===== src/rtl/tlc_pkg.sv =====
// Shared types for the traffic-light phase scheduler: phase encoding,
// LED patterns, the service-ring index and the round-robin grant helper.
package tlc_pkg;

  typedef enum logic [2:0] {
    ST_NS_GREEN  = 3'd0,
    ST_NS_YELLOW = 3'd1,
    ST_EW_GREEN  = 3'd2,
    ST_EW_YELLOW = 3'd3,
    ST_PED_WALK  = 3'd4,
    ST_ALL_RED   = 3'd5,
    ST_EMERG     = 3'd6
  } phase_t;

  typedef enum logic [1:0] {
    RING_NS  = 2'd0,
    RING_EW  = 2'd1,
    RING_PED = 2'd2
  } ring_t;

  // One-hot {red, yellow, green}
  localparam logic [2:0] RED = 3'b100;
  localparam logic [2:0] YEL = 3'b010;
  localparam logic [2:0] GRN = 3'b001;

  localparam int TIMER_W = 8;

  // First pending phase in ring order NS->EW->PED after the last served one;
  // NS when nothing is pending.
  function automatic ring_t next_grant(input ring_t last, input logic ns_p,
                                       input logic ew_p, input logic ped_p);
    ring_t g;
    g = RING_NS;
    case (last)
      RING_NS: begin
        if (ew_p)       g = RING_EW;
        else if (ped_p) g = RING_PED;
        else            g = RING_NS;
      end
      RING_EW: begin
        if (ped_p)      g = RING_PED;
        else if (ns_p)  g = RING_NS;
        else if (ew_p)  g = RING_EW;
        else            g = RING_NS;
      end
      RING_PED: begin
        if (ns_p)       g = RING_NS;
        else if (ew_p)  g = RING_EW;
        else if (ped_p) g = RING_PED;
        else            g = RING_NS;
      end
      default: g = RING_NS;
    endcase
    return g;
  endfunction

endpackage


===== src/rtl/tlc_phase_timer.sv =====
// Cycles-in-phase counter: cleared by load on phase entry, otherwise counts
// up and saturates at all-ones.
module tlc_phase_timer #(
  parameter int W = 8
) (
  input  logic         clk,
  input  logic         reset,
  input  logic         load,
  output logic [W-1:0] count
);

  always_ff @(posedge clk or negedge reset) begin
    if (!reset)               count <= '0;
    else if (load)            count <= '0;
    else if (count != '1)     count <= count + 1'b1;
  end

endmodule


===== src/rtl/tlc_phase_scheduler.sv =====
// Four-way intersection phase scheduler with pedestrian walk, round-robin
// service of pending requests and emergency preemption. Moore outputs.
module tlc_phase_scheduler
  import tlc_pkg::*;
#(
  parameter int MIN_GREEN = 4,
  parameter int MAX_GREEN = 10,
  parameter int YELLOW    = 2,
  parameter int ALL_RED   = 1,
  parameter int WALK      = 4
) (
  input  logic       clk,
  input  logic       reset,
  input  logic       Pedestrian_req,
  input  logic       ns_car,
  input  logic       ew_car,
  input  logic       emerg,
  output logic [2:0] NS_LEDS,
  output logic [2:0] EW_LEDS,
  output logic       Pedestrian_allow,
  output logic [2:0] phase
);

  // Thresholds are "last cycle of the interval" values of the timer
  localparam logic [TIMER_W-1:0] MIN_T  = TIMER_W'(MIN_GREEN - 1);
  localparam logic [TIMER_W-1:0] MAX_T  = TIMER_W'(MAX_GREEN - 1);
  localparam logic [TIMER_W-1:0] YEL_T  = TIMER_W'(YELLOW - 1);
  localparam logic [TIMER_W-1:0] AR_T   = TIMER_W'(ALL_RED - 1);
  localparam logic [TIMER_W-1:0] WALK_T = TIMER_W'(WALK - 1);

  phase_t               state, state_nx;
  ring_t                last_served, grant;
  logic                 ns_pend, ew_pend, ped_pend, from_emerg;
  logic                 enter;
  logic [TIMER_W-1:0]   t;
  logic [2:0]           ns_leds_nx, ew_leds_nx;
  logic                 allow_nx;

  assign enter = (state_nx != state);
  assign phase = state;

  tlc_phase_timer #(.W(TIMER_W)) u_timer (
    .clk   (clk),
    .reset (reset),
    .load  (enter),
    .count (t)
  );

  always_comb begin
    state_nx = state;
    grant    = next_grant(last_served, ns_pend, ew_pend, ped_pend);
    case (state)
      ST_NS_GREEN: begin
        if (emerg)
          state_nx = ST_NS_YELLOW;
        else if ((ew_pend || ped_pend) && ((t >= MIN_T && !ns_car) || t >= MAX_T))
          state_nx = ST_NS_YELLOW;
      end
      ST_EW_GREEN: begin
        if (emerg || (t >= MIN_T && !ew_car) || t >= MAX_T)
          state_nx = ST_EW_YELLOW;
      end
      ST_NS_YELLOW, ST_EW_YELLOW: begin
        if (t == YEL_T) state_nx = ST_ALL_RED;
      end
      ST_PED_WALK: begin
        if (emerg || t == WALK_T) state_nx = ST_ALL_RED;
      end
      ST_ALL_RED: begin
        if (t == AR_T) begin
          if (emerg)           state_nx = ST_EMERG;
          else if (from_emerg) state_nx = ST_NS_GREEN;
          else begin
            case (grant)
              RING_EW:  state_nx = ST_EW_GREEN;
              RING_PED: state_nx = ST_PED_WALK;
              default:  state_nx = ST_NS_GREEN;
            endcase
          end
        end
      end
      ST_EMERG: begin
        if (!emerg) state_nx = ST_ALL_RED;
      end
      default: state_nx = ST_NS_GREEN;
    endcase
  end

  // Output decode from the next state so the registered outputs line up
  // with the state register.
  always_comb begin
    ns_leds_nx = RED;
    ew_leds_nx = RED;
    allow_nx   = 1'b0;
    case (state_nx)
      ST_NS_GREEN:  ns_leds_nx = GRN;
      ST_NS_YELLOW: ns_leds_nx = YEL;
      ST_EW_GREEN:  ew_leds_nx = GRN;
      ST_EW_YELLOW: ew_leds_nx = YEL;
      ST_PED_WALK:  allow_nx   = 1'b1;
      default: ;
    endcase
  end

  always_ff @(posedge clk or negedge reset) begin
    if (!reset) begin
      state            <= ST_NS_GREEN;
      last_served      <= RING_NS;
      ns_pend          <= 1'b0;
      ew_pend          <= 1'b0;
      ped_pend         <= 1'b0;
      from_emerg       <= 1'b0;
      NS_LEDS          <= GRN;
      EW_LEDS          <= RED;
      Pedestrian_allow <= 1'b0;
    end else begin
      state            <= state_nx;
      NS_LEDS          <= ns_leds_nx;
      EW_LEDS          <= ew_leds_nx;
      Pedestrian_allow <= allow_nx;
      // Entry clear beats a coincident request
      ns_pend  <= (ns_pend  | ns_car)         & ~(enter && state_nx == ST_NS_GREEN);
      ew_pend  <= (ew_pend  | ew_car)         & ~(enter && state_nx == ST_EW_GREEN);
      ped_pend <= (ped_pend | Pedestrian_req) & ~(enter && state_nx == ST_PED_WALK);
      if (enter) begin
        case (state_nx)
          ST_NS_GREEN: last_served <= RING_NS;
          ST_EW_GREEN: last_served <= RING_EW;
          ST_PED_WALK: last_served <= RING_PED;
          default: ;
        endcase
      end
      // Remember that the current clearance follows an emergency hold
      if (state == ST_EMERG)                   from_emerg <= 1'b1;
      else if (state == ST_ALL_RED && enter)   from_emerg <= 1'b0;
    end
  end

endmodule


===== config.mk =====
export PLATFORM = ihp-sg13g2
export DESIGN_NAME = tlc_phase_scheduler
export DESIGN_NICKNAME = d
export VERILOG_FILES = /design/src/rtl/tlc_pkg.sv /design/src/rtl/tlc_phase_timer.sv /design/src/rtl/tlc_phase_scheduler.sv
export SDC_FILE = /design/constraint.sdc
export NUM_CORES = 1
export LEC_CHECK = 0
export BUFFER_PORTS_ARGS = -buffer_cell sg13g2_buf_2
export CORE_MARGIN = 22
export CORE_UTILIZATION = 30
export DETAILED_ROUTE_END_ITERATION = 7
export PLACE_DENSITY = 0.46
export SLEW_MARGIN = 40
export SYNTH_ARGS = -nofsm -noshare
export SYNTH_HDL_FRONTEND = slang
export SYNTH_SLANG_ARGS = --single-unit

===== constraint.sdc =====
create_clock -name clk -period 3.1 [get_ports clk]
set_clock_uncertainty 0.05 [all_clocks]
set_input_delay 0.62 -clock clk [delete_from_list [all_inputs] [get_ports clk]]
set_output_delay 0.62 -clock clk [all_outputs]
set_load 0.02 [all_outputs]

# After elaboration in Yosys (flattened, before gate mapping)
# Cells that the tools add are included.
[classes] addsub=1 magnitude_cmp=2 n_eq_ne=18 mux=26 bitwise_logic=9 reduce_logical=23
[op_table] operator="two-way mux 3 bit" count=9
[op_table] operator="case mux 3 bit (2 select lines)" count=3
[op_table] operator="case mux 3 bit (6 select lines)" count=1
[op_table] operator="two-way mux 8 bit" count=2
[op_table] operator="== test 3 x 2 -> 1 bit, second input constant" count=4
[op_table] operator="== test 3 bit, second input constant" count=4
[op_table] operator="case mux 2 bit (3 select lines)" count=2
[op_table] operator="adder 8 x 1 -> 8 bit, second input constant" count=1
[op_table] operator="== test 8 x 1 -> 1 bit, second input constant" count=1
[op_table] operator="== test 8 x 2 -> 1 bit, second input constant" count=1
[op_table] operator="greater-or-equal comparator 8 x 2 -> 1 bit, second input constant" count=1
[op_table] operator="greater-or-equal comparator 8 x 4 -> 1 bit, second input constant" count=1
[op_table] operator="logical NOT 8 bit" count=1
[op_table] operator="two-way mux 2 bit" count=4
[op_table] operator="!= test 8 bit, second input constant" count=1
[op_table] operator="logical AND 1 bit" count=7
[op_table] operator="== test 3 x 1 -> 1 bit, second input constant" count=2
[op_table] operator="logical NOT 3 bit" count=2
[op_table] operator="logical OR 1 bit" count=5
[op_table] operator="two-way mux 1 bit" count=5
[op_table] operator="== test 2 x 1 -> 1 bit, second input constant" count=2
[op_table] operator="== test 2 bit, second input constant" count=2
[op_table] operator="nonzero test 2 bit" count=2
[op_table] operator="AND 1 bit" count=3
[op_table] operator="8 further kinds" count=13
[totals] reg_bits=24 inputBits=6 out_inout_bits=10 elab_cells=89

# Logic depth before layout (Yosys ltp)
# Gate-level depths: netlist of the first run.
[logic_depth] ltp_word=14 ltp_mapped=7 ltp_nobuf=6

# By module
# A second synthesis of the first run with hierarchy kept.
[hier_totals] cells_unflattened=144 hier_area_um2=2304.3
[modules_own_cells] mod="tlc_phase_scheduler" instances=1 cells_per_inst=102 area_per_inst_um2=1574.9 seq_area_each_um2=783.8
[modules_own_cells] mod="tlc_phase_timer" instances=1 cells_per_inst=42 area_per_inst_um2=729.4 seq_area_each_um2=391.9

# Worst setup path before layout of the first run
# No wires, ideal clock.
[synth_path] path_kind="input -> register" startpoint="input port emerg" endpoint="register ns_pend" arrival_time_ps=1451 path_slack_ps=1476 cell_stages=6 path_buffers=0 path_cell_list="inv_1 nand3_1 nand3b_1 a221oi_1 and3_1 a21oi_1"
[synth_via] elab_chain_len=8 elab_cells_between_ends=15 classes_between="eq/ne: 1; mux: 7; bitwise: 2; reduce/logical: 5"
[synth_rtl] item="start: declaration" line="tlc_phase_scheduler.sv:17" rtl="input logic emerg,"
[synth_rtl] item="logical OR 1 bit (2 in a row)" line="tlc_phase_scheduler.sv:60" rtl="if (emerg || (t >= MIN_T && !ew_car) || t >= MAX_T)"
[synth_rtl] item="two-way mux 3 bit" line="tlc_phase_scheduler.sv:60"
[synth_rtl] item="case mux 3 bit (6 select lines) (*)" line="tlc_phase_scheduler.sv:52" rtl="case (state)"
[synth_rtl] item="!= test 3 bit or logical NOT 3 bit (tied branches)" line="tlc_phase_scheduler.sv:39, tlc_phase_scheduler.sv:122"
[synth_rtl] item="logical AND 1 bit (*)" line="tlc_phase_scheduler.sv:122" rtl="ns_pend <= (ns_pend | ns_car) & ~(enter && state_nx == ST_NS_GREEN);"
[synth_rtl] item="NOT 1 bit (*)" line="tlc_phase_scheduler.sv:122"
[synth_rtl] item="AND 1 bit (*)" line="tlc_phase_scheduler.sv:122"
[synth_rtl] item="end signal: assignment" line="tlc_phase_scheduler.sv:122"
[synth_rtl] item="end: declaration" line="tlc_phase_scheduler.sv:33" rtl="logic ns_pend, ew_pend, ped_pend, from_emerg;"
# Every way passes the cells marked *; elsewhere a longest branch is shown, timed or not.
# A chain may end at the register's enable or synchronous reset.

# Worst setup path in the final report of the first run
[layout_path] startpoint="register u_timer.count[3]" endpoint="register EW_LEDS[0]"
[layout_via] elab_chain_len=9 elab_cells_between_ends=22 classes_between="order compare: 2; eq/ne: 4; mux: 8; reduce/logical: 8"
[layout_rtl] item="start: declaration" line="tlc_phase_timer.sv:9" rtl="output logic [W-1:0] count"
[layout_rtl] item="start signal: assignment" line="tlc_phase_timer.sv:15" rtl="else if (count != '1) count <= count + 1'b1;"
[layout_rtl] item="greater-or-equal comparator 8 x 2 -> 1 bit" line="tlc_phase_scheduler.sv:56, tlc_phase_scheduler.sv:60"
[layout_rtl] item="logical AND 1 bit" line="tlc_phase_scheduler.sv:56" rtl="else if ((ew_pend || ped_pend) && ((t >= MIN_T && !ns_car) || t >= MAX_T))"
[layout_rtl] item="logical OR 1 bit" line="tlc_phase_scheduler.sv:56"
[layout_rtl] item="logical AND 1 bit" line="tlc_phase_scheduler.sv:56"
[layout_rtl] item="two-way mux 3 bit" line="tlc_phase_scheduler.sv:56"
[layout_rtl] item="two-way mux 3 bit" line="tlc_phase_scheduler.sv:54" rtl="if (emerg)"
[layout_rtl] item="case mux 3 bit (6 select lines) (*)" line="tlc_phase_scheduler.sv:52"
[layout_rtl] item="== test 3 x 2 -> 1 bit" line="tlc_phase_scheduler.sv:95" rtl="case (state_nx)"
[layout_rtl] item="case mux 3 bit (2 select lines) (*)" line="tlc_phase_scheduler.sv:95"
[layout_rtl] item="named net ew_leds_nx[0]" line="tlc_phase_scheduler.sv:36" rtl="logic [2:0] ns_leds_nx, ew_leds_nx;"
[layout_rtl] item="end signal: assignment" line="tlc_phase_scheduler.sv:119" rtl="EW_LEDS <= ew_leds_nx;"
[layout_rtl] item="end: declaration" line="tlc_phase_scheduler.sv:19" rtl="output logic [2:0] EW_LEDS,"
# Mark *: on every way through the listed nets, which the timed path passes. The rest lies on a longest branch.

==> flow_summary.toml, run 1 <==
[clock_network]
clock_path_buffers = 2
postCtsSetupBuffers = 0
post_cts_resize_count = 0
ctsHoldBuffers = 0
cts_tree = "built"
numCtsBuffers = 5
cts-root-buf = "buf_4"
path_clk_slew_ns = 0.04
clock_sinks = 24
cts_max_level = 2
worstSkewPairLatency_ns = 0.20

[route]
wl_metal4_microns = 42
drt_first_pass_iters = 4
wirelength_microns = 4430
vias = 1095
drt_iter0_markers = 89
dr_wl_metal3_microns = 2040
routedLengthmetal2_microns = 2350
wire_per_inst_microns = 25.8
ant_nets = 0
drc = 0
routed_via_density = 6.37

[status]
status = "finished clean"

[setup_path]
rr_startpoint = "u_timer.count[3]"
start_kind = "flip-flop"
critPathRequiredTime_ns = 3.12
rr_endpoint = "EW_LEDS[0]"
critPathMaxFanout = 8
max_stage_delay_ns = 0.46
crit_type = "flip-flop to flip-flop"
crit_chain = "nor4_1, and2_1, nand3_1, a221oi_1, and2_1, nor2b_1"
arrival_ns = 1.80
r2r_cells = 6
crit_top_cell = "and2_1"
crit_path_end_kind = "flip-flop"
reg2reg_slack_ns = 1.32
cp_slowest_cell = "a221oi_1"

[pwr]
p_leak_nw = 332
p_total_mw = 1.12
ir_drop_uv = 2140
power_density_nw_per_um2 = 432

[min_path]
worstHoldPathCells = 2
min_path_type = "flip-flop to flip-flop"
worst_hold_path.endpoint = "last_served[1]"
hold_path.startpoint = "last_served[1]"

[timing]
fmax_mhz = 562
finalHoldViolCount = 0
tns_ns = 0
drv_slew = 0
maxSlewHeadroom_pct = 79.4
setup_viol = 0
period_share_pct = 57.4
drv_fanout = 0
period_needed_ns = 1.78
grt_setup_unrepaired = "no"
worst_slew_pin_slew_ns = 0.516

[global_route]
grt.total_usage_pct = 3.64
antenna_found_initial = 0
grt_pass1_vias = 1152
overflow = 0
grt_max_degree = 9
grt_pass1_wl_microns = 7210

[final_layout]
layout_commonest_cell = "dfrbpq_1"
multiInputGateArea_sq_um = 1080
syn2layout_area_growth_pct = 7.32
final_nets = 180
final_cell_mix = "24 x dfrbpq_1, 15 x buf_2, 14 x inv_1, 14 x nor2_1, 9 x and2_1"
n_antenna_cell = 0
nFillCells = 519
regArea_sq_um = 1180
layout-drive-gt1-share_pct = 14.0

[synth]
syn_nets = 156
synth_warnings = 1
syn-cell-area_sq_um = 2410
ys.flop_type = "dfrbpq_1"
synth-seq-cells = 24
seq_area_frac_synth_pct = 48.9
synthCells = 150
yosysUniqueCellTypes = 27
avgSynthCellArea_sq_um = 16.0

[placement]
dp_hpwl_microns = 3490
io_buffers = 15
place_congestion = 0.469

[floorplan]
dieArea_sq_um = 17800
num_rows = 23
die_x_microns = 134
ios = 16
tap_cells = 0
core_area_sq_um = 7760
start_util_pct = 31.0
die_h_microns = 134

[flow_run]
max_cap_viol_count = 0
## synthesized netlist by cell type (3+ instances only)
cell	n	share of area [%]
a22oi_1	3	1.4
nand3_1	8	3.0
nand2_1	8	2.4
a21oi_1	7	2.6
inv_1	14	3.2
and2_1	9	3.4
nor2b_1	6	2.3
o21ai_1	7	2.6
a21o_1	5	2.6
nor2_1	14	4.2
nor4_1	4	1.8
nor3_1	6	2.3
or2_1	3	1.1
dfrbpq_1	24	49
xnor2_1	3	1.8
nand2b_1	6	2.3
a221oi_1	6	3.6
nand4_1	4	1.8
## per-layer routing
| metal | up-vias | track usage [%] | part of all wire [%] |
|---|---|---|---|
| Metal1 | 585 | - | - |
| Metal2 | 493 | 9.16 | 53 |
| Metal3 | 17 | 5.83 | 46 |
| Metal4 | 0 | 0 | 0.95 |
| Metal5 | - | 0 | 0 |
## logic make-up after synthesis
logic type	share of synthesized area, %
simple gates	28.7
compound gates	13.5
flops	48.9
buf+inv	6.34
xor+xnor	1.81
mux	0.754
## through the flow
stage | setup WS (ns) | hold WS, ns | instances | area, sq um | utilization [%]
6_report | 1.32 | 0.284 | 172 | 2580 | 33.3
5_1_grt | 1.10 | 0.305 | 172 | 2580 | 33.3
4_1_cts | 1.30 | 0.286 | 172 | 2580 | 33.3
3_5_place_dp | 1.21 | 0.273 | 167 | 2510 | 32.3
3_3_place_gp | 1.24 | 0.270 | 167 | 2510 | 32.3
2_1_floorplan | 1.48 | 0.227 | 150 | 2410 | -
## worst max path at each step
| stage | slack [ns] | depth (start not counted) | startpoint | end |
|---|---|---|---|---|
| after global placement | 1.24 | 7 | emerg | ns_pend |
| after CTS | 1.30 | 6 | u_timer.count[3] | EW_LEDS[0] |
| after detailed placement | 1.21 | 7 | emerg | ns_pend |
| after global routing | 1.10 | 6 | u_timer.count[3] | NS_LEDS[0] |
| after floorplan | 1.48 | 6 | emerg | ns_pend |
| final | 1.32 | 6 | u_timer.count[3] | EW_LEDS[0] |
## sequential cells by signal (all words and copies together), names as in the netlist
register	cells
EW_LEDS	3
NS_LEDS	3
Pedestrian_allow	1
ew_pend	1
from_emerg	1
last_served	2
ns_pend	1
ped_pend	1
phase	3
u_timer.count	8
## power by group
group / switching [mW] / internal (mW)
Sequential: 0.0460 / 0.545
Combinational: 0.242 / 0.159
Clock: 0.0652 / 0.0595
Total: 0.353 / 0.763
## worst max-delay path: cells and delay by family, from the launching register on
family,cells,cell delay (ns)
AO/OA/AOI/OAI,1,0.46
AND/OR/NAND/NOR,5,0.90
flip-flops,1,0.25
## area by class of cell
cell class	count	area share, %
Sequential cell	24	45.5
Multi-Input combinational cell	108	41.7
Clock buffer	5	2.81
Inverter	14	2.95
Timing Repair Buffer	21	6.96
Power figures use the tool's default switching activity.
==> run 2: changes to the inputs <==
PLACE_DENSITY = 0.48   (was 0.46)
clock period = 1.63 ns   (was 3.1 ns; I/O delays follow)
==> run 2 against run 1 <==
  * Sequential share of layout area shrank 2.0 points
  * Combinational power grew 100%
  * Sequential power grew 90%
  * Via count grew 5.1%
  * Critical path depth grew 3
  * Critical endpoint is now ns_pend
  * Largest power group unchanged
  * Fmax grew 15%
  * Clock power grew 86%
  * Count of clock-buffer cells in the layout is the same
  * Global-route usage is essentially flat
==> flow_summary.toml, run 2 (synthesis gave the netlist of run 1 again) <==
[final_layout]
fin_util_pct = 34.8
final_nets = 194
n_antenna_cell = 0
regArea_sq_um = 1180
syn2layout_area_growth_pct = 12.1
largest_reg_flops = 8
top_register = "u_timer.count"
final_cell_mix = "24 x dfrbpq_1, 18 x buf_1, 17 x buf_2, 14 x inv_1, 14 x nor2_1"
layout_commonest_cell = "dfrbpq_1"
layout-drive-gt1-share_pct = 14.5
nFillCells = 503
multiInputGateArea_sq_um = 1090

[floorplan]
num_rows = 23
die_x_microns = 134
core_area_sq_um = 7760
ios = 16
tap_cells = 0
dieArea_sq_um = 17800
start_util_pct = 31.0
die_h_microns = 134

[timing]
drv_fanout = 0
period_needed_ns = 1.54
fmax_mhz = 648
maxSlewHeadroom_pct = 83.3
finalHoldViolCount = 0
worst_slew_pin_slew_ns = 0.419
tns_ns = 0
drv_slew = 0
period_share_pct = 94.6
whs_ns = 0.265
setup_viol = 0
grt_setup_unrepaired = "no"

[pwr]
p_comb_share_pct = 37.6
p_sw_share_pct = 31.3
ir_drop_uv = 6110
p_total_mw = 2.16
power_switching_mw = 0.676
p_seq_share_pct = 51.7
pwr-share-clk_pct = 10.8
p_leak_nw = 327
p_int_mw = 1.48
power_density_nw_per_um2 = 801

[setup_path]
crit_type = "flip-flop to flip-flop"
critPathRequiredTime_ns = 1.65
critPathMaxFanout = 5
arrival_ns = 1.56
start_kind = "flip-flop"
crit_path_end_kind = "flip-flop"

[route]
wl_metal4_microns = 45
wire_per_inst_microns = 23.8
wirelength_microns = 4430
drc = 0
routed_via_density = 6.19
dr_wl_metal3_microns = 2080
routedLengthmetal2_microns = 2300
highest_layer = "Metal4"
drt_first_pass_iters = 4
vias = 1151
ant_nets = 0
drt_iter0_markers = 60

[clock_network]
ctsHoldBuffers = 0
cts_max_level = 2
clock_sinks = 24
worstSkewPairLatency_ns = 0.19
cts_tree = "built"
path_clk_slew_ns = 0.05
numCtsBuffers = 5
cts-root-buf = "buf_4"
clock_path_buffers = 2

[placement]
place_congestion = 0.458
dp_hpwl_microns = 3580
io_buffers = 15

[global_route]
grt_max_degree = 9
grt_pass1_vias = 1237
overflow = 0
grt.total_usage_pct = 3.63
antenna_found_initial = 0
grt_pass1_wl_microns = 7290

[status]
status = "finished clean"

[flow_run]
max_cap_viol_count = 0

[min_path]
min_path_type = "primary input to flip-flop"
==> run 2: changes by cell type in the layout (fill, tap and decap cells not counted), sizes merged <==
cell and delta:
buf +14
==> run 2: timing repair <==
| action | 4_1_cts | 5_1_grt |
|---|---|---|
| gates resized for setup | 0 | 1 |
| setup buffers | 0 | 3 |
| setup endpoints to repair | 0 | 7 |
==> run 2: layer usage <==
| metal | vias to the layer above | GRT usage, % |
|---|---|---|
| Metal2 | 527 | 8.36 |
| Metal3 | 8 | 6.37 |
| Metal1 | 616 | - |
| Metal4 | 0 | 0 |
| Metal5 | - | 0 |
==> run 2: worst max-delay path, cell delays in order, from the launching register on <==
cell      delay [ns]
dfrbpq_1        0.22
nor4_2          0.23
buf_2           0.13
buf_1           0.07
a21o_1          0.11
a21oi_1         0.09
a221oi_1        0.10
buf_1           0.15
and3_1          0.18
a21oi_1         0.08
==> run 2: per-stage QoR <==
| step | std cells | setup slack (ns) | area [sq um] |
|---|---|---|---|
| after floorplan | 150 | 0.223 | 2410 |
| after global placement | 178 | 0.122 | 2590 |
| after detailed placement | 178 | 0.138 | 2590 |
| after CTS | 183 | 0.113 | 2660 |
| after global routing | 186 | 0.00828 | 2700 |
| final | 186 | 0.0876 | 2700 |
==> run 2: path summary, 6_finish.rpt <==
kind	slack, ns	from	cells after the start	to
worst max-delay path	0.09	u_timer.count[7]	9	ns_pend
worst min-delay path	0.26	Pedestrian_req	3	ped_pend
worst max register to register	0.09	u_timer.count[7]	9	ns_pend
worst min register to register	0.29	last_served[1]	2	last_served[1]
max in group asynchronous	0.94	reset	2	from_emerg
min in group asynchronous	0.31	reset	1	u_timer.count[1]
==> run 2: final cells by class <==
type | instances | share of cell area, %
clock buffer | 5 | 2.69
timing repair buffer | 35 | 10.6
multi-input combinational | 108 | 40.3
sequential | 24 | 43.6
inverter | 14 | 2.82
==> run 2: power by group through the flow <==
| stage | registers [mW] | clock network, mW | logic [mW] |
|---|---|---|---|
| after floorplan | 1.14 | 0 | 0.580 |
| final | 1.12 | 0.232 | 0.811 |
| after CTS | 1.11 | 0.244 | 0.817 |
| after detailed placement | 1.12 | 0 | 0.812 |
| after global routing | 1.13 | 0.261 | 0.912 |
| after global placement | 1.12 | 0 | 0.813 |
==> run 3: changes to the inputs <==
PLACE_DENSITY = unset   (was 0.48)
clock period = 1.95 ns   (was 1.63 ns; I/O delays follow)
==> run 3 against run 2 <==
  * Sequential share of layout area up 1.8 points
  * Global-route usage down 0.24 points
  * Non-clock buffer count down 13
  * Combinational power down 22%
  * Routed wire length down 7.5%
  * Largest cell class unchanged
  * First-iteration DRC count down 13%
  * Count of clock-buffer cells in the layout unchanged
  * Cell count down 7.0%
  * Register-to-register slack better by 0.24 ns
==> flow_summary.toml, run 3 (synthesis gave the netlist of run 1 again) <==
[pwr]
p_leak_nw = 329
ir_drop_uv = 5330
power_density_nw_per_um2 = 681
p_total_mw = 1.76

[clock_network]
clock_path_buffers = 2
cts-root-buf = "buf_4"
numCtsBuffers = 5
path_clk_slew_ns = 0.05
clock_sinks = 24
post_cts_resize_count = 0
cts_tree = "built"
ctsHoldBuffers = 0
worstSkewPairLatency_ns = 0.19
postCtsSetupBuffers = 0
cts_max_level = 2

[global_route]
grt_pass1_wl_microns = 6650
antenna_found_initial = 0
grt_pass1_vias = 1115
grt.total_usage_pct = 3.39
grt_max_degree = 9
overflow = 0

[placement]
dp_hpwl_microns = 3270
place_congestion = 0.490
pre_cts_slack_ns = 0.305
place_area_sq_um = 2520
io_buffers = 15
place_inst = 168

[setup_path]
crit_path_end_kind = "flip-flop"
cp_slowest_cell = "a221oi_1"
critPathMaxFanout = 6
arrival_ns = 1.64
crit_type = "flip-flop to flip-flop"
crit_chain = "nor4_2, nand3_1, nand3b_1, a221oi_1, and3_1, a21oi_1"
max_stage_delay_ns = 0.33
critPathRequiredTime_ns = 1.97
start_kind = "flip-flop"
cp_top_family = "simple AND/OR/NAND/NOR gates"
critPathBufInv = 0

[floorplan]
die_h_microns = 134
core_area_sq_um = 7760
num_rows = 23
tap_cells = 0
start_util_pct = 31.0
die_x_microns = 134
dieArea_sq_um = 17800
ios = 16

[timing]
fmax_mhz = 618
drv_slew = 0
worst_slack_ns = 0.331
tns_ns = 0
maxSlewHeadroom_pct = 85.2
worst_slew_pin_slew_ns = 0.370
drv_fanout = 0
grt_setup_unrepaired = "no"
finalHoldViolCount = 0
setup_viol = 0
period_needed_ns = 1.62
period_share_pct = 83.0

[status]
status = "finished clean"

[route]
drt_iter0_markers = 52
routed_via_density = 6.40
ant_nets = 0
drc = 0
wire_per_inst_microns = 23.7
drt_first_pass_iters = 4
wirelength_microns = 4090
vias = 1108

[final_layout]
fin_area_sq_um = 2590
layout-drive-gt1-share_pct = 14.5
stdcell_count = 173
final_cell_mix = "24 x dfrbpq_1, 16 x buf_2, 14 x inv_1, 14 x nor2_1, 9 x and2_1"
top_register = "u_timer.count"
layout_commonest_cell = "dfrbpq_1"
syn2layout_area_growth_pct = 7.69
largest_reg_flops = 8
final_nets = 181
n_antenna_cell = 0

[flow_run]
max_cap_viol_count = 0

[min_path]
min_path_type = "flip-flop to flip-flop"
## run 3: path summary, 6_finish.rpt
kind | endpoint | cells after the start | start | slack (ns)
min | last_served[1] | 2 | last_served[1] | 0.27
max reg2reg | ped_pend | 6 | u_timer.count[7] | 0.33
max | ped_pend | 6 | u_timer.count[7] | 0.33
min in group asynchronous | u_timer.count[6] | 1 | reset | 0.41
max in group asynchronous | ew_pend | 3 | reset | 1.03
min reg2reg | last_served[1] | 2 | last_served[1] | 0.27
## run 3: stage by stage
step / utilization, % / hold slack, ns
2_1_floorplan: - / 0.227
3_3_place_gp: 32.4 / 0.257
3_5_place_dp: 32.4 / 0.253
4_1_cts: 33.4 / 0.266
5_1_grt: 33.4 / 0.277
6_report: 33.4 / 0.268
## run 3: worst min-delay path, stage by stage, from the launching register on
cell and delay (ns):
dfrbpq_1 0.18, inv_1 0.05, a22oi_1 0.05
## run 3: cell type report
cell class	instances	area [sq um]
clock buffers	5	72.6
fillers	529	5170
inverters	14	76.2
multi-input cells	108	1080
repair buffers	22	189
flip-flops and latches	24	1180
## run 3: per-layer routing
metal   global-route usage [%]  vias up  wire [microns]
Metal4                       0        0              83
Metal1                       -      590               -
Metal3                    4.95       15            1800
Metal5                       0        -               0
Metal2                    9.13      503            2210
## run 3: power breakdown
group	internal [mW]	switching, mW	total [mW]
registers	0.866	0.0712	0.937
logic	0.256	0.377	0.633
clock network	0.0945	0.0997	0.195
